This design was run with modified .lib files in place of the original ASAP7 PDK's. Gate delays, capacitances and power were changed (see the excerpt below), so these are not the results of the original ASAP7. The PDK's .lef, .gds and wire RC files are unchanged.

===== config.mk =====
export PLATFORM = asap7
export DESIGN_NAME = wptr_full_ctrl
export DESIGN_NICKNAME = d
export VERILOG_FILES = /design/src/rtl/wptr_full_ctrl.sv
export SDC_FILE = /design/constraint.sdc
export NUM_CORES = 1
export LEC_CHECK = 0
export ABC_AREA = 1
export BC_NLDM_LIB_FILES = /design/modified/asap7sc7p5t_AO_RVT_FF_nldm_211120.lib /design/modified/asap7sc7p5t_INVBUF_RVT_FF_nldm_220122.lib /design/modified/asap7sc7p5t_OA_RVT_FF_nldm_211120.lib /design/modified/asap7sc7p5t_SIMPLE_RVT_FF_nldm_211120.lib /design/modified/asap7sc7p5t_SEQ_RVT_FF_nldm_220123.lib
export BUFFER_PORTS_ARGS = -buffer_cell BUFx4_ASAP7_75t_R
export CORE_MARGIN = 0.5
export CORE_UTILIZATION = 58
export CORNER = BC
export DETAILED_ROUTE_END_ITERATION = 7
export PLACE_DENSITY_LB_ADDON = 0.1
export SLEW_MARGIN = 20
export SYNTH_ARGS = -nofsm -noshare
export SYNTH_HDL_FRONTEND = slang
export SYNTH_SLANG_ARGS = --single-unit

===== constraint.sdc =====
# times in ps, capacitances in fF
create_clock -name wclk -period 660 [get_ports wclk]
set_input_delay 66 -clock wclk [delete_from_list [all_inputs] [get_ports wclk]]
set_output_delay 66 -clock wclk [all_outputs]
set_load 0.5 [all_outputs]

===== src/rtl/wptr_full_ctrl.sv =====
// Write-side pointer and flag controller for an asynchronous FIFO (write clock domain).
// Tracks the binary write address and its Gray pointer, and derives full, almost-full,
// fill level and a sticky overflow flag from the synchronized Gray read pointer.
//
// Ports:
//   wclk      in   write-domain clock, rising edge
//   wrst      in   asynchronous active-high reset
//   winc      in   write request, accepted only while wfull=0
//   wq2_rptr  in   Gray read pointer already synchronized into wclk
//   wovf_clr  in   clears the sticky overflow flag
//   wen       out  memory write strobe (combinational) = winc & ~wfull
//   waddr     out  memory write address (low bits of the binary write count)
//   wptr      out  registered Gray write pointer, sent to the read domain
//   wfull     out  registered full flag
//   wafull    out  registered almost-full flag (fill level >= AFULL_THRESH)
//   wlevel    out  registered fill level, 0..2^ADDRSIZE
//   wovf      out  registered sticky overflow flag
module wptr_full_ctrl #(
    parameter int unsigned ADDRSIZE     = 4,
    parameter int unsigned AFULL_THRESH = 12
) (
    input  logic                wclk,
    input  logic                wrst,
    input  logic                winc,
    input  logic [ADDRSIZE:0]   wq2_rptr,
    input  logic                wovf_clr,
    output logic                wen,
    output logic [ADDRSIZE-1:0] waddr,
    output logic [ADDRSIZE:0]   wptr,
    output logic                wfull,
    output logic                wafull,
    output logic [ADDRSIZE:0]   wlevel,
    output logic                wovf
);

    localparam int unsigned PW = ADDRSIZE + 1;
    localparam logic [PW-1:0] AFULL_LIM = PW'(AFULL_THRESH);

    logic [PW-1:0] wbin_q,   wbin_d;
    logic [PW-1:0] wptr_q,   wptr_d;
    logic [PW-1:0] wlevel_q, wlevel_d;
    logic          wfull_q,  wfull_d;
    logic          wafull_q, wafull_d;
    logic          wovf_q,   wovf_d;

    logic          wr_ok_s;
    logic [PW-1:0] rbin_s;
    logic [PW-1:0] fill_s;
    logic [PW-1:0] full_cmp_s;

    // Gray-to-binary of the synchronized read pointer: each bit is the XOR of itself and all higher bits.
    always_comb begin
        rbin_s = '0;
        for (int i = 0; i < int'(PW); i++) begin
            rbin_s[i] = ^(wq2_rptr >> i);
        end
    end

    // Next-state pointer, flag and level logic.
    always_comb begin
        wr_ok_s    = winc & ~wfull_q;
        wbin_d     = wbin_q + PW'(wr_ok_s);
        wptr_d     = (wbin_d >> 1) ^ wbin_d;
        // Full when the write pointer has lapped the read pointer: top two Gray bits inverted, rest equal.
        full_cmp_s = {~wq2_rptr[ADDRSIZE:ADDRSIZE-1], wq2_rptr[ADDRSIZE-2:0]};
        wfull_d    = (wptr_d == full_cmp_s);
        // Modulo subtraction gives the correct occupancy across pointer wrap.
        fill_s     = wbin_d - rbin_s;
        wlevel_d   = fill_s;
        wafull_d   = (fill_s >= AFULL_LIM);
        // A dropped write in the same cycle as a clear keeps the flag set.
        wovf_d     = (winc & wfull_q) | (wovf_q & ~wovf_clr);
    end

    // State registers.
    always_ff @(posedge wclk or posedge wrst) begin
        if (wrst) begin
            wbin_q   <= '0;
            wptr_q   <= '0;
            wlevel_q <= '0;
            wfull_q  <= 1'b0;
            wafull_q <= 1'b0;
            wovf_q   <= 1'b0;
        end else begin
            wbin_q   <= wbin_d;
            wptr_q   <= wptr_d;
            wlevel_q <= wlevel_d;
            wfull_q  <= wfull_d;
            wafull_q <= wafull_d;
            wovf_q   <= wovf_d;
        end
    end

    assign wen    = wr_ok_s;
    assign waddr  = wbin_q[ADDRSIZE-1:0];
    assign wptr   = wptr_q;
    assign wfull  = wfull_q;
    assign wafull = wafull_q;
    assign wlevel = wlevel_q;
    assign wovf   = wovf_q;

endmodule


===== asap7_excerpts/config.mk =====
# Excerpt of asap7/config.mk
# The design's config.mk overrides what is set with ?=.
export DONT_USE_CELLS          = *x1p*_ASAP7* *xp*_ASAP7*
export DONT_USE_CELLS          += SDF* ICG*
export PLACE_DENSITY ?= 0.60
export MIN_ROUTING_LAYER       ?= M2
export MIN_CLK_ROUTING_LAYER   ?= M4
export MAX_ROUTING_LAYER       ?= M7

===== asap7_excerpts/tech.lef =====
# Excerpt of asap7/lef/asap7_tech_1x_201209.lef
LAYER M1
  TYPE ROUTING ;
  DIRECTION VERTICAL ;
  PITCH 0.036 ;
  WIDTH 0.018 ;
END M1
LAYER M2
  TYPE ROUTING ;
  DIRECTION HORIZONTAL ;
  WIDTH 0.018 ;
  PITCH 0.045 0.036 ;
END M2
LAYER M3
  TYPE ROUTING ;
  DIRECTION VERTICAL ;
  PITCH 0.036 ;
  WIDTH 0.018 ;
END M3
LAYER M4
  TYPE ROUTING ;
  DIRECTION HORIZONTAL ;
  PITCH 0.048 ;
  WIDTH 0.024 ;
END M4
LAYER M5
  TYPE ROUTING ;
  DIRECTION VERTICAL ;
  PITCH 0.048 ;
  WIDTH 0.024 ;
END M5
LAYER M6
  TYPE ROUTING ;
  DIRECTION HORIZONTAL ;
  PITCH 0.064 ;
  WIDTH 0.032 ;
END M6
LAYER M7
  TYPE ROUTING ;
  DIRECTION VERTICAL ;
  PITCH 0.064 ;
  WIDTH 0.032 ;
  TYPE ROUTING ;
  DIRECTION VERTICAL ;
END M7
# Excerpt of asap7/lef/asap7sc7p5t_28_R_1x_220121a.lef
SITE asap7sc7p5t
  CLASS CORE ;
  SIZE 0.054 BY 0.270 ;
END asap7sc7p5t

===== asap7_excerpts/setRC.tcl =====
# Excerpt of asap7/setRC.tcl
# kohm/um and fF/um, for estimates until the routed wires are extracted.
set_layer_rc -layer M2 -resistance 4.62311E-02 -capacitance 1.84542E-01
set_layer_rc -layer M3 -resistance 3.63251E-02 -capacitance 1.53955E-01
set_layer_rc -layer M4 -resistance 2.03083E-02 -capacitance 1.89434E-01
set_layer_rc -layer M5 -resistance 1.93005E-02 -capacitance 1.71593E-01
set_layer_rc -layer M6 -resistance 1.18619E-02 -capacitance 1.76146E-01
set_layer_rc -layer M7 -resistance 1.25311E-02 -capacitance 1.47030E-01
set_wire_rc -signal -resistance 3.23151E-02 -capacitance 1.73323E-01
set_wire_rc -clock -resistance 5.13971E-02 -capacitance 1.44549E-01

===== asap7_excerpts/modified/cells.lib =====
/* Modified .lib (not the original ASAP7 values) */
/* Excerpt of the modified library that the flow read. It holds, for a selection of cell families,
   the type with the most total area after synthesis of run 1. It also covers part of the worst
   setup path after layout of run 1. Delay tables are given for some arcs of that path, cut to the
   rows and columns near its slews and loads. Of an arc's conditions, only those that set its delay
   on the path are kept. Further tables are examples, with their first few index points only. All
   files have the units and conditions of the first. Everything else is left out. */
/* /design/modified/asap7sc7p5t_AO_RVT_FF_nldm_211120.lib (modified) */
library (asap7sc7p5t_AO_RVT_FF_nldm_211120) {
  delay_model : table_lookup;
  capacitive_load_unit (1,ff);
  leakage_power_unit : "1pW";
  time_unit : "1ps";
  voltage_unit : "1V";
  input_threshold_pct_fall : 50;
  input_threshold_pct_rise : 50;
  nom_voltage : 0.77;
  output_threshold_pct_fall : 50;
  output_threshold_pct_rise : 50;
  slew_lower_threshold_pct_fall : 10;
  slew_lower_threshold_pct_rise : 10;
  slew_upper_threshold_pct_fall : 90;
  slew_upper_threshold_pct_rise : 90;
  lu_table_template (delay_template_7x7_x1) {
    variable_1 : input_net_transition;
    variable_2 : total_output_net_capacitance;
  }
  cell (AOI21x1_ASAP7_75t_R) {
    area : 0.11664;
    leakage_power () {
      value : 148.658;
    }
    pin (Y) {
      direction : output;
      function : "(!A1 * !B) + (!A2 * !B)";
      timing () {
        related_pin : "A1";
        timing_sense : negative_unate;
        timing_type : combinational;
        cell_fall (delay_template_7x7_x1) {
          index_1 ("10, 20, 40");
          index_2 ("0.36, 0.72, 1.44");
          values ( \
            "5.55445, 6.30599, 7.5839", \
            "6.92288, 7.86822, 9.5753", \
            "8.59557, 9.83779, 12.0829" \
          );
        }
      }
    }
    pin (A1) {
      direction : input;
      capacitance : 1.1778;
      rise_capacitance : 1.16212;
      fall_capacitance : 1.1778;
    }
    pin (A2) {
      direction : input;
      capacitance : 1.03528;
      rise_capacitance : 1.0344;
      fall_capacitance : 1.03528;
    }
    pin (B) {
      direction : input;
      capacitance : 1.17954;
      rise_capacitance : 1.17954;
      fall_capacitance : 1.17717;
    }
  }
}
/* /design/modified/asap7sc7p5t_INVBUF_RVT_FF_nldm_220122.lib (modified) */
library (asap7sc7p5t_INVBUF_RVT_FF_nldm_211120) {
  lu_table_template (delay_template_7x7_x1) {
    variable_1 : input_net_transition;
    variable_2 : total_output_net_capacitance;
  }
  power_lut_template (power_template_7x7_x1) {
    variable_1 : input_transition_time;
    variable_2 : total_output_net_capacitance;
  }
  cell (BUFx4_ASAP7_75t_R) {
    area : 0.10206;
    pin (Y) {
      direction : output;
      function : "A";
      timing () {
        related_pin : "A";
        timing_sense : positive_unate;
        timing_type : combinational;
        cell_fall (delay_template_7x7_x1) {
          index_1 ("5, 10");
          index_2 ("2.88, 5.76, 11.52");
          values ( \
            "17.8105, 20.2217, 24.2248", \
            "19.2257, 21.6811, 25.6988" \
          );
        }
      }
    }
    pin (A) {
      direction : input;
      capacitance : 0.616884;
      rise_capacitance : 0.616884;
      fall_capacitance : 0.616378;
    }
  }
  cell (INVx1_ASAP7_75t_R) {
    area : 0.04374;
    leakage_power () {
      value : 59.6876;
    }
    pin (Y) {
      direction : output;
      function : "!A";
      timing () {
        related_pin : "A";
        timing_sense : negative_unate;
        timing_type : combinational;
        cell_fall (delay_template_7x7_x1) {
          index_1 ("20, 40, 80");
          index_2 ("1.44, 2.88");
          values ( \
            "10.5666, 14.9333", \
            "13.5374, 19.4421", \
            "17.186, 24.9818" \
          );
        }
      }
      internal_power () {
        related_pin : "A";
        rise_power (power_template_7x7_x1) {
          index_1 ("5, 10");
          index_2 ("0.72, 1.44, 2.88");
          values ( \
            "0.19202, 0.197763, 0.202475", \
            "0.184883, 0.188339, 0.191837" \
          );
        }
      }
    }
    pin (A) {
      direction : input;
      capacitance : 0.786273;
      rise_capacitance : 0.78623;
      fall_capacitance : 0.786273;
    }
  }
}
/* /design/modified/asap7sc7p5t_OA_RVT_FF_nldm_211120.lib (modified) */
library (asap7sc7p5t_OA_RVT_FF_nldm_211120) {
  lu_table_template (delay_template_7x7_x1) {
    variable_1 : input_net_transition;
    variable_2 : total_output_net_capacitance;
  }
  cell (OA22x2_ASAP7_75t_R) {
    area : 0.1458;
    leakage_power () {
      value : 271.272;
    }
    pin (Y) {
      direction : output;
      function : "(A1 * B1) + (A1 * B2) + (A2 * B1) + (A2 * B2)";
    }
    pin (A1) {
      direction : input;
      capacitance : 0.604706;
      rise_capacitance : 0.597137;
      fall_capacitance : 0.604706;
    }
    pin (A2) {
      direction : input;
      capacitance : 0.643095;
      rise_capacitance : 0.642795;
      fall_capacitance : 0.643095;
    }
    pin (B1) {
      direction : input;
      capacitance : 0.557571;
      rise_capacitance : 0.557571;
      fall_capacitance : 0.557229;
    }
    pin (B2) {
      direction : input;
      capacitance : 0.612024;
      rise_capacitance : 0.612024;
      fall_capacitance : 0.605505;
    }
  }
  cell (OAI21x1_ASAP7_75t_R) {
    area : 0.11664;
    pin (Y) {
      direction : output;
      function : "(!A1 * !A2) + (!B)";
      timing () {
        related_pin : "B";
        timing_sense : negative_unate;
        timing_type : combinational;
        when : "(!A1 * A2)";
        cell_fall (delay_template_7x7_x1) {
          index_1 ("5, 10, 20");
          index_2 ("1.44, 2.88");
          values ( \
            "10.0144, 13.7229", \
            "11.8027, 15.4951", \
            "14.791, 19.1941" \
          );
        }
      }
    }
    pin (A1) {
      direction : input;
      capacitance : 1.22682;
      rise_capacitance : 1.22682;
      fall_capacitance : 1.21267;
    }
    pin (A2) {
      direction : input;
      capacitance : 1.06813;
      rise_capacitance : 1.06683;
      fall_capacitance : 1.06813;
    }
    pin (B) {
      direction : input;
      capacitance : 1.3651;
      rise_capacitance : 1.36449;
      fall_capacitance : 1.3651;
    }
  }
}
/* /design/modified/asap7sc7p5t_SIMPLE_RVT_FF_nldm_211120.lib (modified) */
library (asap7sc7p5t_SIMPLE_RVT_FF_nldm_250407) {
  lu_table_template (delay_template_7x7) {
    variable_1 : input_net_transition;
    variable_2 : total_output_net_capacitance;
  }
  power_lut_template (power_template_7x7) {
    variable_1 : input_transition_time;
    variable_2 : total_output_net_capacitance;
  }
  cell (AND2x2_ASAP7_75t_R) {
    area : 0.08748;
    cell_leakage_power : 93.2173;
    leakage_power () {
      value : 93.2173;
    }
    pin (Y) {
      direction : output;
      function : "(A * B)";
      timing () {
        related_pin : "A";
        timing_sense : positive_unate;
        timing_type : combinational;
        cell_rise (delay_template_7x7) {
          index_1 ("5, 10");
          index_2 ("1.44, 2.88, 5.76");
          values ( \
            "20.0839, 23.5229, 29.4551", \
            "21.4245, 24.8602, 30.7846" \
          );
        }
      }
    }
    pin (A) {
      direction : input;
      capacitance : 0.469387;
      rise_capacitance : 0.469387;
      fall_capacitance : 0.460016;
    }
    pin (B) {
      direction : input;
      capacitance : 0.478919;
      rise_capacitance : 0.478195;
      fall_capacitance : 0.478919;
    }
  }
  cell (FAx1_ASAP7_75t_R) {
    area : 0.20412;
    cell_leakage_power : 293.769;
    leakage_power () {
      value : 293.769;
    }
    pin (CON) {
      direction : output;
      function : "(!A * !B) + (!A * !CI) + (!B * !CI)";
      timing () {
        related_pin : "CI";
        timing_sense : negative_unate;
        timing_type : combinational;
        when : "(!A * B)";
        cell_rise (delay_template_7x7) {
          index_1 ("10, 20, 40");
          index_2 ("1.44, 2.88");
          values ( \
            "24.0736, 33.8344", \
            "27.9958, 37.7667", \
            "35.5425, 45.8945" \
          );
        }
      }
    }
    pin (SN) {
      direction : output;
      function : "(A * B * !CI) + (A * !B * CI) + (!A * B * CI) + (!A * !B * !CI)";
    }
    pin (A) {
      direction : input;
      capacitance : 2.22718;
      rise_capacitance : 2.22718;
      fall_capacitance : 2.22513;
    }
    pin (B) {
      direction : input;
      capacitance : 2.44376;
      rise_capacitance : 2.44019;
      fall_capacitance : 2.44376;
    }
    pin (CI) {
      direction : input;
      capacitance : 1.79991;
      rise_capacitance : 1.79745;
      fall_capacitance : 1.79991;
    }
  }
  cell (NAND2x1_ASAP7_75t_R) {
    area : 0.08748;
    cell_leakage_power : 115.376;
    leakage_power () {
      value : 115.376;
    }
    pin (Y) {
      direction : output;
      function : "(!A) + (!B)";
      timing () {
        related_pin : "A";
        timing_sense : negative_unate;
        timing_type : combinational;
        cell_rise (delay_template_7x7) {
          index_1 ("10, 20, 40");
          index_2 ("0.72, 1.44, 2.88");
          values ( \
            "13.8092, 16.7701, 22.5304", \
            "18.0726, 21.5956, 27.5831", \
            "24.244, 28.7717, 36.5732" \
          );
        }
      }
    }
    pin (A) {
      direction : input;
      capacitance : 1.20846;
      rise_capacitance : 1.20846;
      fall_capacitance : 1.17075;
    }
    pin (B) {
      direction : input;
      capacitance : 1.21022;
      rise_capacitance : 1.20841;
      fall_capacitance : 1.21022;
    }
  }
  cell (NOR2x1_ASAP7_75t_R) {
    area : 0.08748;
    cell_leakage_power : 55.5062;
    leakage_power () {
      value : 55.5062;
    }
    pin (Y) {
      direction : output;
      function : "(!A * !B)";
      timing () {
        related_pin : "A";
        timing_sense : negative_unate;
        timing_type : combinational;
        cell_rise (delay_template_7x7) {
          index_1 ("5, 10, 20");
          index_2 ("0.72, 1.44, 2.88");
          values ( \
            "9.06105, 11.5838, 16.518", \
            "10.6886, 13.2919, 18.2507", \
            "12.7854, 15.8892, 21.3993" \
          );
        }
      }
    }
    pin (A) {
      direction : input;
      capacitance : 1.08944;
      rise_capacitance : 1.05275;
      fall_capacitance : 1.08944;
    }
    pin (B) {
      direction : input;
      capacitance : 1.10419;
      rise_capacitance : 1.10419;
      fall_capacitance : 1.10223;
    }
  }
  cell (OR2x6_ASAP7_75t_R) {
    area : 0.17496;
    pin (Y) {
      direction : output;
      function : "(A) + (B)";
      timing () {
        related_pin : "B";
        timing_sense : positive_unate;
        timing_type : combinational;
        cell_rise (delay_template_7x7) {
          index_1 ("5, 10, 20");
          index_2 ("2.88, 5.76");
          values ( \
            "14.1743, 15.9108", \
            "15.6233, 17.3594", \
            "18.4755, 20.2023" \
          );
        }
      }
    }
    pin (A) {
      direction : input;
      capacitance : 0.968275;
      rise_capacitance : 0.968275;
      fall_capacitance : 0.967483;
    }
    pin (B) {
      direction : input;
      capacitance : 0.964143;
      rise_capacitance : 0.942532;
      fall_capacitance : 0.964143;
    }
  }
  cell (OR4x1_ASAP7_75t_R) {
    area : 0.10206;
    cell_leakage_power : 79.8994;
    leakage_power () {
      value : 79.8994;
    }
    pin (Y) {
      direction : output;
      function : "(A) + (B) + (C) + (D)";
    }
    pin (A) {
      direction : input;
      capacitance : 0.571529;
      rise_capacitance : 0.571529;
      fall_capacitance : 0.570181;
    }
    pin (B) {
      direction : input;
      capacitance : 0.533871;
      rise_capacitance : 0.523865;
      fall_capacitance : 0.533871;
    }
    pin (C) {
      direction : input;
      capacitance : 0.532731;
      rise_capacitance : 0.521709;
      fall_capacitance : 0.532731;
    }
    pin (D) {
      direction : input;
      capacitance : 0.548485;
      rise_capacitance : 0.536503;
      fall_capacitance : 0.548485;
    }
  }
  cell (TIEHIx1_ASAP7_75t_R) {
    area : 0.04374;
    cell_leakage_power : 1.40105;
    leakage_power () {
      value : 1.40105;
    }
    pin (H) {
      direction : output;
      function : "1";
    }
  }
  cell (XOR2x2_ASAP7_75t_R) {
    area : 0.16038;
    cell_leakage_power : 209.768;
    leakage_power () {
      value : 209.768;
    }
    pin (Y) {
      direction : output;
      function : "(A * !B) + (!A * B)";
      timing () {
        related_pin : "B";
        timing_sense : non_unate;
        timing_type : combinational;
        cell_rise (delay_template_7x7) {
          index_1 ("5, 10");
          index_2 ("2.88, 5.76");
          values ( \
            "22.4183, 26.2267", \
            "23.8151, 27.6139" \
          );
        }
      }
      internal_power () {
        related_pin : "B";
        rise_power (power_template_7x7) {
          index_1 ("5, 10");
          index_2 ("1.44, 2.88, 5.76");
          values ( \
            "1.64087, 1.65801, 1.68629", \
            "1.62534, 1.64594, 1.66831" \
          );
        }
      }
    }
    pin (A) {
      direction : input;
      capacitance : 1.28462;
      rise_capacitance : 1.18515;
      fall_capacitance : 1.28462;
    }
    pin (B) {
      direction : input;
      capacitance : 1.39544;
      rise_capacitance : 1.39544;
      fall_capacitance : 1.38701;
    }
  }
}
/* /design/modified/asap7sc7p5t_SEQ_RVT_FF_nldm_220123.lib (modified) */
library (asap7sc7p5t_SEQ_RVT_FF_nldm_220123) {
  lu_table_template (delay_template_7x7) {
    variable_1 : input_net_transition;
    variable_2 : total_output_net_capacitance;
  }
  power_lut_template (passive_power_template_7x1) {
    variable_1 : input_transition_time;
  }
  cell (DFFASRHQNx1_ASAP7_75t_R) {
    area : 0.37908;
    leakage_power () {
      value : 322.234;
    }
    pin (QN) {
      direction : output;
      function : "IQN";
      timing () {
        related_pin : "CLK";
        timing_sense : non_unate;
        timing_type : rising_edge;
        cell_rise (delay_template_7x7) {
          index_1 ("5, 10");
          index_2 ("0.72, 1.44");
          values ( \
            "33.2495, 36.4282", \
            "34.6131, 37.8009" \
          );
        }
      }
    }
    pin (CLK) {
      direction : input;
      capacitance : 0.533341;
      rise_capacitance : 0.533341;
      fall_capacitance : 0.533135;
      internal_power () {
        when : "(!D * !RESETN * !SETN * !QN)";
        rise_power (passive_power_template_7x1) {
          index_1 ("5, 10, 20");
          values ( \
            "0.31443, 0.30988, 0.305474" \
          );
        }
      }
    }
    pin (D) {
      direction : input;
      capacitance : 0.660835;
      rise_capacitance : 0.660835;
      fall_capacitance : 0.657742;
    }
    pin (RESETN) {
      direction : input;
      capacitance : 0.851084;
      rise_capacitance : 0.851084;
      fall_capacitance : 0.848321;
    }
    pin (SETN) {
      direction : input;
      capacitance : 1.23433;
      rise_capacitance : 1.23184;
      fall_capacitance : 1.23433;
    }
    ff (IQN,IQNN) {
      clear : "!SETN";
      clocked_on : "CLK";
      next_state : "!D";
      preset : "!RESETN";
    }
  }
}

(results with the modified .lib)
---- Word level (Yosys, flattened, before mapping) ----
Cells that the tools add are included.
Widths: inputs -> output; s select.
word-level totals
  input bits .............................. 9
  output and inout port bits .............. 18
  flip-flop bits (word level) ............. 18
operators by class
  magnitude comparators ................... 1
  equal/unequal tests ..................... 1
  add/sub/neg operators ................... 2
  bitwise logic cells ..................... 8
  reduce and logical (&&, ||, !) cells .... 5
operators with widths
  kind                count
  $reduce_xor 5->1    5
  $add 5x1->5         1
  $eq 5x5->1          1
  $ge 5x4->1 const B  1
  $sub 5x5->5         1
  $xor 4x5->5         1
  $and 1x1->1         3
  $not 1->1           2
  $not 2->2           1
  $or 1x1->1          1

---- Depth between registers and ports, before layout ----
Gate-level depths: netlist of run 1.
  word-level depth ........................ 5
  mapped depth ............................ 13
  depth with buffers taken out ............ 13

---- Least setup slack after synthesis of run 1 ----
No wires, ideal clock.
  path kind ............................... in2reg
  start ................................... in wq2_rptr[4]
  end ..................................... reg wafull_q (netlist: wafull)
  buffers on the path ..................... 0
  stages .................................. 13
  library setup time ...................... 13.1 ps
  arrival ................................. 311.3 ps
  path slack .............................. 335.6 ps
  path through ............................ XOR2x2 XOR2x2 XOR2x2 XOR2x2 OAI21x1 FAx1 INVx1 NAND2x1 AOI21x1 INVx1 AOI21x1 XOR2x2 OR2x6
between the ends
  longest elaborated chain between the ends .. 3
  elaborated cells on any way between the ends .. 7
  classes of those cells .................. add/sub: 1; order compare: 1; reduce/logical: 5
ends and longest elaborated chain
  element               line  source
  from (decl)           25    input logic [ADDRSIZE:0] wq2_rptr,
  $reduce_xor 5->1      55    rbin_s[i] = ^(wq2_rptr >> i);
  $sub 5x5->5 *         68    fill_s = wbin_d - rbin_s;
  net fill_s[4]         48    logic [PW-1:0] fill_s;
  $ge 5x4->1 *          70    wafull_d = (fill_s >= AFULL_LIM);
  net wafull_d          43    logic wafull_q, wafull_d;
  to (signal assigned)  89    wafull_q <= wafull_d;
  to (decl)             43
Mark *: on every way through the listed nets, which the timed path passes. The rest lies on a longest branch.

---- Worst setup path in the final report of run 1 ----
Ends and elaborated chain as after synthesis.

---- The excerpt's cells in the synthesized netlist of run 1 ----
cells by type
  cell                           count  area (µm²)
  DFFASRHQNx1                    17     6.444
  XOR2x2                         16     2.566
  INVx1                          37     1.618
  AOI21x1                        8      0.933
  NAND2x1                        5      0.437
  FAx1                           2      0.408
  OR4x1                          3      0.306
  NOR2x1                         3      0.262
  OR2x6                          1      0.175
  OA22x2                         1      0.146
  OAI21x1                        1      0.117
  AND2x2                         1      0.087
  TIEHIx1                        1      0.044
  types not in the excerpt (11)  18     2.085
  total                          114    15.630

---- Worst setup path after layout of run 1, arc by arc ----
Loads are pin plus wire capacitance. Wire resistance can move a delay away from a plain table lookup.
launch
  path kind ............................... in2reg
  input arrival ........................... 66.0 ps
arc by arc
  cell     arc        edges         wire delay to the input (ps)  input slew (ps)  fanout  load capacitance (fF)  cell delay (ps)  arrival at the output (ps)
  BUFx4    A -> Y     fall -> fall  0.0                           0.1              3       3.63                   17.0             83.0
  XOR2x2   B -> Y     fall -> rise  0.2                           9.7              4       4.12                   25.2             108.4
  XOR2x2   A -> Y     rise -> rise  0.4                           14.7             4       4.61                   26.6             135.4
  XOR2x2   A -> Y     rise -> rise  0.3                           16.2             2       3.75                   25.8             161.5
  XOR2x2   A -> Y     rise -> rise  0.2                           13.7             2       2.69                   23.9             185.7
  OAI21x1  B -> Y     rise -> fall  0.2                           10.9             1       1.87                   13.2             199.0
  FAx1     CI -> CON  fall -> rise  0.1                           20.0             2       2.78                   37.1             236.2
  INVx1    A -> Y     rise -> fall  0.1                           59.7             2       2.53                   20.3             256.6
  NAND2x1  A -> Y     fall -> rise  0.3                           26.8             1       1.42                   23.9             280.8
  AOI21x1  A1 -> Y    rise -> fall  0.1                           25.9             1       0.85                   8.8              289.7
  INVx1    A -> Y     fall -> rise  0.1                           10.3             1       1.28                   8.7              298.4
  AOI21x1  A1 -> Y    rise -> fall  0.1                           11.0             1       1.36                   7.6              306.2
  XOR2x2   A -> Y     fall -> rise  0.1                           9.4              2       1.83                   21.6             327.9
  OR2x6    B -> Y     rise -> rise  0.3                           8.8              1       0.78                   14.0             342.1
end of the path
  arrival ................................. 342.2 ps
  required time ........................... 679.2 ps
  path slack .............................. 337.0 ps

(results with the modified .lib)
==> flow_metrics.tcl, run 1 <==
set metrics [dict create \
    cp_data_arrival_time_ps 342 \
    gr-usage-m2_pct 16.6 \
    fin_nets 172 \
    wl_m2_um 72 \
    crit_path_start "wq2_rptr[4]" \
    vias 1022 \
    dr.pass1.iters 2 \
    crit_fanout 4 \
    die_area_um2 38.3 \
    fin_skew_ps 2.43 \
    status "finished clean" \
    numCtsBuffers 3 \
    grt_use_total_pct 8.86 \
    grt-ovfl-total 0 \
    synthDistinctLibCells 24 \
    grt_max_degree 18 \
    p_comb_share_pct 67.7 \
    p_sw_share_pct 38.0 \
    critical_path_class "input pin to flop" \
    clockRootBuffer "BUFx2" \
    path_cells "BUFx4, XOR2x2, XOR2x2, XOR2x2, XOR2x2, OAI21x1, FAx1, INVx1, NAND2x1, AOI21x1, INVx1, AOI21x1, XOR2x2, OR2x6" \
    p_int_uw 189 \
    diodes 0 \
    clock-sinks 17 \
    insertion_delay_ps 31 \
    post-synth-top-area-fraction_pct 41.2 \
    grt_util_m3_pct 21.3 \
    hold_buffers 0 \
    portBuffers 26 \
    cp-end-kind "flop" \
    synth.ff_latch_count 17 \
    grt_setup_unrepaired "no" \
    netlist_instances 114 \
    gr-max-usage-layer "M3" \
    wire_per_inst_um 1.19 \
    p_sw_uw 116 \
    timing.slew.headroom_pct 65.3 \
    crit_path_start_kind "input pin" \
    dr_wl_m4_um 20 \
    hold_path_class "flop to flop" \
    worst_path_max_delay_cell "FAx1" \
    final_common_cell "INVx1" \
    vias_per_cell 5.16 \
    ir_drop_uv 7800 \
    die_h_um 6.19 \
    drt-total-wl_um 236 \
    h-tree-depth 1 \
    avgSynthCellArea_um2 0.137 \
    r2r_start "wfull" \
    postRouteAntennaNets 0 \
    timing.fmax_ghz 3.10 \
    initial_core_util_pct 59.4 \
    yosysWarningCount 1 \
    use_m4_pct 2.23 \
    coreArea_um2 26.3 \
    cp_slowest_stage_delay_ps 37 \
    hold_viol_final 0 \
    slew_viol_final 0 \
    io_pins 27 \
    m3WireLength_um 135 \
    path_common_cell "XOR2x2" \
    min_from "wovf" \
    post-route-drc-count 0 \
    min_period_ps 323 \
    worst-path-buf-inv 3 \
    final-setup-viol-count 0 \
    grt_pass1_vias 1009 \
    dp_hpwl_um 207 \
    fp.dieW_um 6.19 \
    maxCapViolCount 0 \
    required_ps 679 \
    cts_setup_buffers 0 \
    cts_tree "done" \
    total_power_uw 304 \
    mostFrequentLayoutCells "37 x INVx1, 26 x BUFx4, 17 x DFFASRHQNx1, 17 x TIEHIx1, 16 x XOR2x2" \
    crit_family "XOR/XNOR gates" \
    reg2reg_slack_ps 363 \
    tns_ps 0 \
    utilization_pct 77.5 \
    worst_slew_pin_slew_ps 111 \
    sequentialPowerShare_pct 26.1 \
    clock_power_share_pct 6.2 \
    grt_pass1_wl_um 405 \
    period_share_pct 48.9 \
    cellLeakagePower_uw 0.0168 \
    power.density_nw_per_um2 14900 \
    clk_pin_slew_ps 21 \
    area_delta_synth_final_pct 30.4 \
    syn_area_um2 15.6 \
    cts_buffer_depth 2 \
    rows 19 \
    yosysSeqAreaShare_pct 41.2 \
    cts_resized 0 \
    drt_iter0_drc 7 \
    netlist_top_cells_area "DFFASRHQNx1 41%, XOR2x2 16%, INVx1 10%" \
    yosysTopAreaCell "DFFASRHQNx1" \
    drive_above_1_share_pct 38.1 \
    gp_congestion 0.489 \
]
-- cells by family after synthesis --
family	share of synthesized area [%]
xor+xnor	16.4
compound gates	14.6
fa+ha+maj	2.61
other cells	0.280
buf+inv	11.7
simple gates	13.2
flops	41.2
-- synthesized netlist by cell type (all sizes together) --
cell,count
AND2,1
AO21,5
AO31,2
AOI21,8
AOI211,1
DFFASRHQN,17
FA,2
INV,40
NAND2,6
NOR2,4
OA22,1
OAI21,1
OR2,4
OR4,4
OR5,1
TIEHI,1
XOR2,16
-- per-stage QoR --
stage | instance area (um2) | instances | hold WS, ps | setup slack, ps
2_1_floorplan | 16.3 | 130 | 48.2 | 336
3_3_place_gp | 20.1 | 194 | 48.9 | 310
3_5_place_dp | 20.1 | 194 | 49.9 | 306
4_1_cts | 20.4 | 198 | 50.2 | 337
5_1_grt | 20.4 | 198 | 51.4 | 331
6_report | 20.4 | 198 | 50.6 | 337
-- flip-flops by register name (all words and copies together), names as in the netlist --
signal  cells
wovf        1
wbin_q      5
wlevel      5
wfull       1
wptr        4
wafull      1
-- cell type report --
cell class | count | area (um2)
Timing Repair Buffer | 26 | 2.65
Clock buffer | 4 | 0.292
Fill cell | 142 | 5.93
Inverter | 40 | 1.82
Tie cell | 17 | 0.744
Sequential cell | 17 | 6.44
Multi-Input combinational cell | 56 | 7.32
Tap cell | 38 | 1.11
-- metal layers --
| layer | share of wire, % | vias to the layer above |
|---|---|---|
| M3 | 57 | 59 |
| M4 | 8.5 | 16 |
| M6 | 0 | 0 |
| M1 | - | 404 |
| M7 | 0 | - |
| M2 | 31 | 543 |
| M5 | 3.0 | 0 |
-- worst paths after layout --
kind / end / cells after the start
worst max-delay path: wafull / 14
worst min-delay path: wovf / 2
worst max register to register: wafull / 12
worst min register to register: wovf / 2
max in group asynchronous: wovf / 2
min in group asynchronous: wlevel[1] / 2
-- tightest hold or removal path, cell delays in order, from the launching register on --
cell	delay [ps]
DFFASRHQNx1	39
OA22x2	19
INVx1	5
-- power by group through the flow --
stage               sequential (uW)  clock [uW]  combinational [uW]
floorplan                      78.8           0                 166
global placement               80.2           0                 204
detailed placement             80.7           0                 207
CTS                            79.5        19.1                 207
global route                   80.6        20.1                 214
finish                         79.5        19.0                 206
Note: power is estimated with default switching activity, not from simulation.
==> inputs of run 2 (changes only) <==
- ABC_AREA: 1 -> 0
- CORE_UTILIZATION: 58 -> 48
- clock period: 660 -> 290 ps (I/O delays scaled with it)
(results with the modified .lib)
==> run 2 against run 1 <==
  * Critical path depth fell by 3
  * Core utilization fell by 7.4 points
  * Flip-flop and latch count did not move
  * Largest cell class unchanged
==> flow_metrics.tcl, run 2 <==
set metrics [dict create \
    rows 20 \
    synth-xor-area-share_pct 21.3 \
    p_sw_uw 239 \
    fin_area_um2 20.4 \
    dr.pass1.iters 2 \
    hold_viol_final 0 \
    portBuffers 26 \
    synth_compound_area_share_pct 10.9 \
    yosysTopAreaCell "DFFASRHQNx1" \
    power.density_nw_per_um2 35200 \
    fillers 155 \
    clock-sinks 17 \
    ys.flop_type "DFFASRHQNx1" \
    post-synth-top-area-fraction_pct 44.9 \
    synth-simple-area-share_pct 11.2 \
    crit_fanout 4 \
    cts_buffer_depth 2 \
    netlist_instances 91 \
    numCtsBuffers 3 \
    cellLeakagePower_uw 0.0178 \
    timing.fmax_ghz 3.55 \
    mostFrequentLayoutCells "26 x BUFx4, 22 x INVx1, 17 x DFFASRHQNx1, 17 x TIEHIx1" \
    grt_max_degree 18 \
    cts_tree "done" \
    p_int_uw 481 \
    insertion_delay_ps 31 \
    synth.ff_latch_count 17 \
    yosys.area_share.adder_pct 2.84 \
    worst_slew_pin_slew_ps 109 \
    fin_nets 162 \
    pre_cts_ws_ps -19.7 \
    status "finished clean" \
    yosysSeqAreaShare_pct 44.9 \
    ys_top_cells_by_count "23 x INVx1, 17 x DFFASRHQNx1, 14 x XNOR2x2" \
    drt-total-wl_um 208 \
    wl_m2_um 72 \
    async_flop_share_pct 100 \
    gp_congestion 0.493 \
    sequentialPowerShare_pct 25.2 \
    setup_slack_ps 8.00 \
    hold_path_class "input pin to flop" \
    coreArea_um2 29.2 \
    drive_above_1_share_pct 54.0 \
    grt_pass1_vias 847 \
    cp-end-kind "flop" \
    grt-ovfl-total 0 \
    final-setup-viol-count 0 \
    clock_power_share_pct 5.9 \
    post-route-drc-count 0 \
    vias 903 \
    timing.slew.headroom_pct 66.0 \
    hold_buffers 0 \
    yosysWarningCount 1 \
    dp_hpwl_um 180 \
    synthDistinctLibCells 26 \
    p_comb_share_pct 68.8 \
    grt_use_total_pct 6.61 \
    p_sw_share_pct 33.2 \
    io_pins 27 \
    period_share_pct 97.2 \
    clockRootBuffer "BUFx2" \
    initial_core_util_pct 49.2 \
    diodes 0 \
    maxCapViolCount 0 \
    die_h_um 6.47 \
    crit_path_start_kind "flop" \
    min_period_ps 282 \
    required_ps 309 \
    h-tree-depth 1 \
    dr_wl_m4_um 16 \
    synth_most_common_cell "INVx1" \
    post_dp_cell_area_um2 19.6 \
    fp.dieW_um 6.47 \
    area_delta_synth_final_pct 42.3 \
    cp_data_arrival_time_ps 301 \
    syn_area_um2 14.4 \
    ir_drop_uv 15100 \
    grt_pass1_wl_um 352 \
    reg2reg_slack_ps 8 \
    clk_pin_slew_ps 21 \
    avgSynthCellArea_um2 0.158 \
    die_area_um2 41.8 \
    drt_iter0_drc 4 \
    m3WireLength_um 108 \
    wire_per_inst_um 1.09 \
    critical_path_class "flop to flop" \
    postRouteAntennaNets 0 \
    synth_comb_area_leader "XOR/XNOR gates" \
    vias_per_cell 4.75 \
    netlist_top_cells_area "DFFASRHQNx1 45%, XNOR2x2 16%, INVx1 7.0%" \
    slew_viol_final 0 \
    final_common_cell "BUFx4" \
    fin_skew_ps 2.75 \
]
-- run 2: cell type report --
class                      instances  area (um2)  share of cell area (%)
inverter                          25        1.17                    5.71
tie                               17       0.744                    3.64
multi-input combinational         47        6.75                    33.0
clock buffer                       4       0.292                    1.43
sequential                        17        6.44                    31.5
timing repair buffer              40        3.88                    19.0
tap                               40        1.17                    5.71
-- run 2: timing repair --
action / 4_1_cts / 5_1_grt
pin swaps: 1 / 6
gates resized for setup: 0 / 2
setup endpoints to repair: 1 / 1
endpoints found under the hold margin: 0 / 0
setup buffers: 0 / 5
-- run 2: cell families after synthesis --
kind of cell	count (synthesis)
buffers and inverters	26
xor gates and xnor gates	19
DFF	17
and+or+nand+nor	15
AOI/OAI and AO/OA	11
adders and majority gates	2
other	1
-- run 2: power groups by stage --
stage                     sequential [uW]  combinational (uW)  clock [uW]
after floorplan                       179                 372           0
after global placement                184                 473           0
after detailed placement              186                 477           0
after CTS                             182                 477        43.1
after global routing                  185                 514        46.2
final                                 182                 495        42.6
-- run 2: critical path: stages (launching register included) --
cell         delay, ps
DFFASRHQNx1         47
NAND2x2             29
INVx4                8
XNOR2x2             20
INVx2                9
NAND2x2             14
FAx1                25
OA31x2              34
OA21x2              22
OA211x2             29
XOR2x2              22
AO21x2               9
-- run 2: worst paths after layout --
path / from / end / cells past startpoint
setup / recovery: wfull / wafull / 11
hold reg to reg: wovf / wovf / 2
hold / removal: winc / wovf / 2
max in group asynchronous: wrst / wbin_q[4] / 2
setup reg to reg: wfull / wafull / 11
min in group asynchronous: wrst / wovf / 2
-- run 2: metrics by stage --
step,instances,total power (uW),util (%),hold WS [ps],setup TNS [ps]
final,190,720,70.1,13.9,0
after global routing,190,745,70.1,12.6,-0.564
after CTS,185,703,68.4,14.6,0
after detailed placement,181,662,67.4,42.3,-30.1
after global placement,181,658,67.4,41.3,-28.2
after floorplan,107,552,-,31.0,-27.6
-- run 2: routing by layer --
layer  track usage, %  share of wire, %  up-vias
M4               2.41               7.7       20
M3               13.9                52       41
M2               13.3                35      474
M6                  0                 0        0
M7                  0                 0        -
M5               2.99               4.8        0
M1                  -                 -      368
==> inputs of run 3 (changes only) <==
- CELL_PAD_IN_SITES_DETAIL_PLACEMENT: unset -> 2
- CELL_PAD_IN_SITES_GLOBAL_PLACEMENT: unset -> 2
- CORE_UTILIZATION: 48 -> 32
(results with the modified .lib)
==> run 3 against run 2 <==
  * First-iteration DRC count up 25%
  * Die area grew 42%
  * Critical endpoint unchanged
  * Register-to-register slack got worse by 3 ps
  * Sequential share of layout area is 0.49 points lower
  * Critical path depth is 1 lower
  * Largest cell class unchanged
  * Combinational power is 2% higher
  * Global-route usage decreased by 0.37 points
==> flow_metrics.tcl, run 3 (synthesized netlist as in run 2, its figures left out) <==
set metrics [dict create \
    status "finished clean" \
    grt_max_degree 18 \
    p_comb_share_pct 69.1 \
    maxCapViolCount 0 \
    clock_power_share_pct 5.9 \
    multi_input_area_um2 6.75 \
    wire_per_inst_um 1.33 \
    clk_pin_slew_ps 23 \
    p_sw_share_pct 34.0 \
    grt-ovfl-total 0 \
    crit_fanout 4 \
    fp.dieW_um 7.70 \
    setup_slack_ps 5.24 \
    p_sw_uw 248 \
    crit_path_start_kind "flop" \
    clock-sinks 17 \
    m3WireLength_um 138 \
    postRouteAntennaNets 0 \
    timing.slew.headroom_pct 64.6 \
    gp_congestion 0.483 \
    fillers 278 \
    die_area_um2 59.3 \
    dp_hpwl_um 223 \
    post_dp_cell_area_um2 20.0 \
    slew_viol_final 0 \
    p_int_uw 480 \
    drt-total-wl_um 264 \
    period_share_pct 98.2 \
    ir_drop_uv 4170 \
    timing.fmax_ghz 3.51 \
    coreArea_um2 43.0 \
    clockRootBuffer "BUFx2" \
    wl_m2_um 93 \
    cts_buffer_depth 2 \
    die_h_um 7.70 \
    worst_path_max_delay_cell "DFFASRHQNx1" \
    fin_nets 163 \
    initial_core_util_pct 33.4 \
    final_common_cell "BUFx4" \
    grt_setup_unrepaired "yes" \
    dr_wl_m4_um 21 \
    fin_hold_ws_ps 12.6 \
    grt_pass1_wl_um 446 \
    cp_data_arrival_time_ps 306 \
    portBuffers 26 \
    final-setup-viol-count 0 \
    drive_above_1_share_pct 54.3 \
    mostFrequentLayoutCells "26 x BUFx4, 22 x INVx1, 17 x DFFASRHQNx1, 17 x TIEHIx1, 15 x BUFx3" \
    cellLeakagePower_uw 0.0179 \
    rows 24 \
    seqCellArea_um2 6.44 \
    io_pins 27 \
    insertion_delay_ps 32 \
    grt_pass1_vias 993 \
    sequentialPowerShare_pct 25.0 \
    vias_per_cell 4.60 \
    grt_use_total_pct 6.24 \
    fin_skew_ps 2.75 \
    diodes 0 \
    worst_slew_pin_slew_ps 113 \
    fin_area_um2 20.8 \
    drt_iter0_drc 5 \
    hold_buffers 0 \
    pre_cts_ws_ps -23.1 \
    min_period_ps 285 \
    numCtsBuffers 3 \
    total_power_uw 728 \
    critical_path_class "flop to flop" \
    vias 915 \
    post-route-drc-count 0 \
    path_common_cell "OA21x2" \
    h-tree-depth 1 \
    area_delta_synth_final_pct 44.6 \
    dr.pass1.iters 2 \
    required_ps 311 \
    power.density_nw_per_um2 35100 \
    cts_tree "done" \
    hold_viol_final 0 \
    cp_slowest_stage_delay_ps 47 \
    hold_path_class "input pin to flop" \
    path_cells "NAND2x2, OA21x2, INVx1, AND2x4, FAx1, OA31x2, OA21x2, OA211x2, XOR2x2, AO21x2" \
    cp-end-kind "flop" \
]
==> run 3: cell count changes in the layout (fill, tap and decap cells not counted) <==
cell	before	now
BUFx2	4	3
BUFx3	14	15
INVx3	0	1
==> run 3: power by group through the flow <==
stage	logic, uW	clock network, uW	registers [uW]
3_3_place_gp	480	0	185
2_1_floorplan	372	0	179
5_1_grt	524	48.6	185
3_5_place_dp	484	0	186
6_report	503	43.3	182
4_1_cts	492	45.1	183
==> run 3: metrics by stage <==
| step | setup TNS, ps | utilization (%) | instances |
|---|---|---|---|
| finish | 0 | 48.2 | 199 |
| global route | -6.00 | 48.2 | 199 |
| CTS | 0 | 47.5 | 196 |
| detailed placement | -36.7 | 46.4 | 190 |
| global placement | -33.3 | 46.4 | 190 |
| floorplan | -27.6 | - | 107 |
==> run 3: what timing repair did <==
item,in CTS,in global routing
setup buffers,2,3
resized for setup,1,2
gates cloned,0,0
setup endpoints to repair,1,1
pin swaps,3,7
==> run 3: path summary, 6_finish.rpt <==
path / start / to / slack, ps / depth (start not counted)
setup / recovery: wfull / wafull / 5 / 10
hold / removal: winc / wovf / 13 / 2
setup reg to reg: wfull / wafull / 5 / 10
min in group asynchronous: wrst / wlevel[4] / 28 / 2
hold reg to reg: wovf / wovf / 42 / 2
max in group asynchronous: wrst / wbin_q[1] / 243 / 2
==> run 3: per-layer routing <==
metal	share of wire (%)	global-route usage [%]
M3	52	13.3
M5	3.8	2.80
M2	35	11.3
M7	0	0
M4	8.0	2.73
M6	0	0
==> run 3: critical path, delay by kind of cell (launching register included) <==
family                     cells  cell delay [ps]
AOI/OAI and AO/OA              5              118
xor gates and xnor gates       1               22
and+or+nand+nor                2               50
adders and majority gates      1               26
DFF                            1               47
buffers and inverters          1                8
==> run 3: layout make-up <==
type | count | share of cell area, %
Clock buffer | 3 | 1.05
Clock inverter | 1 | 0.281
Inverter | 25 | 5.69
Multi-Input combinational cell | 47 | 32.5
Sequential cell | 17 | 31.0
Tap cell | 48 | 6.74
Tie cell | 17 | 3.58
Timing Repair Buffer | 41 | 19.1
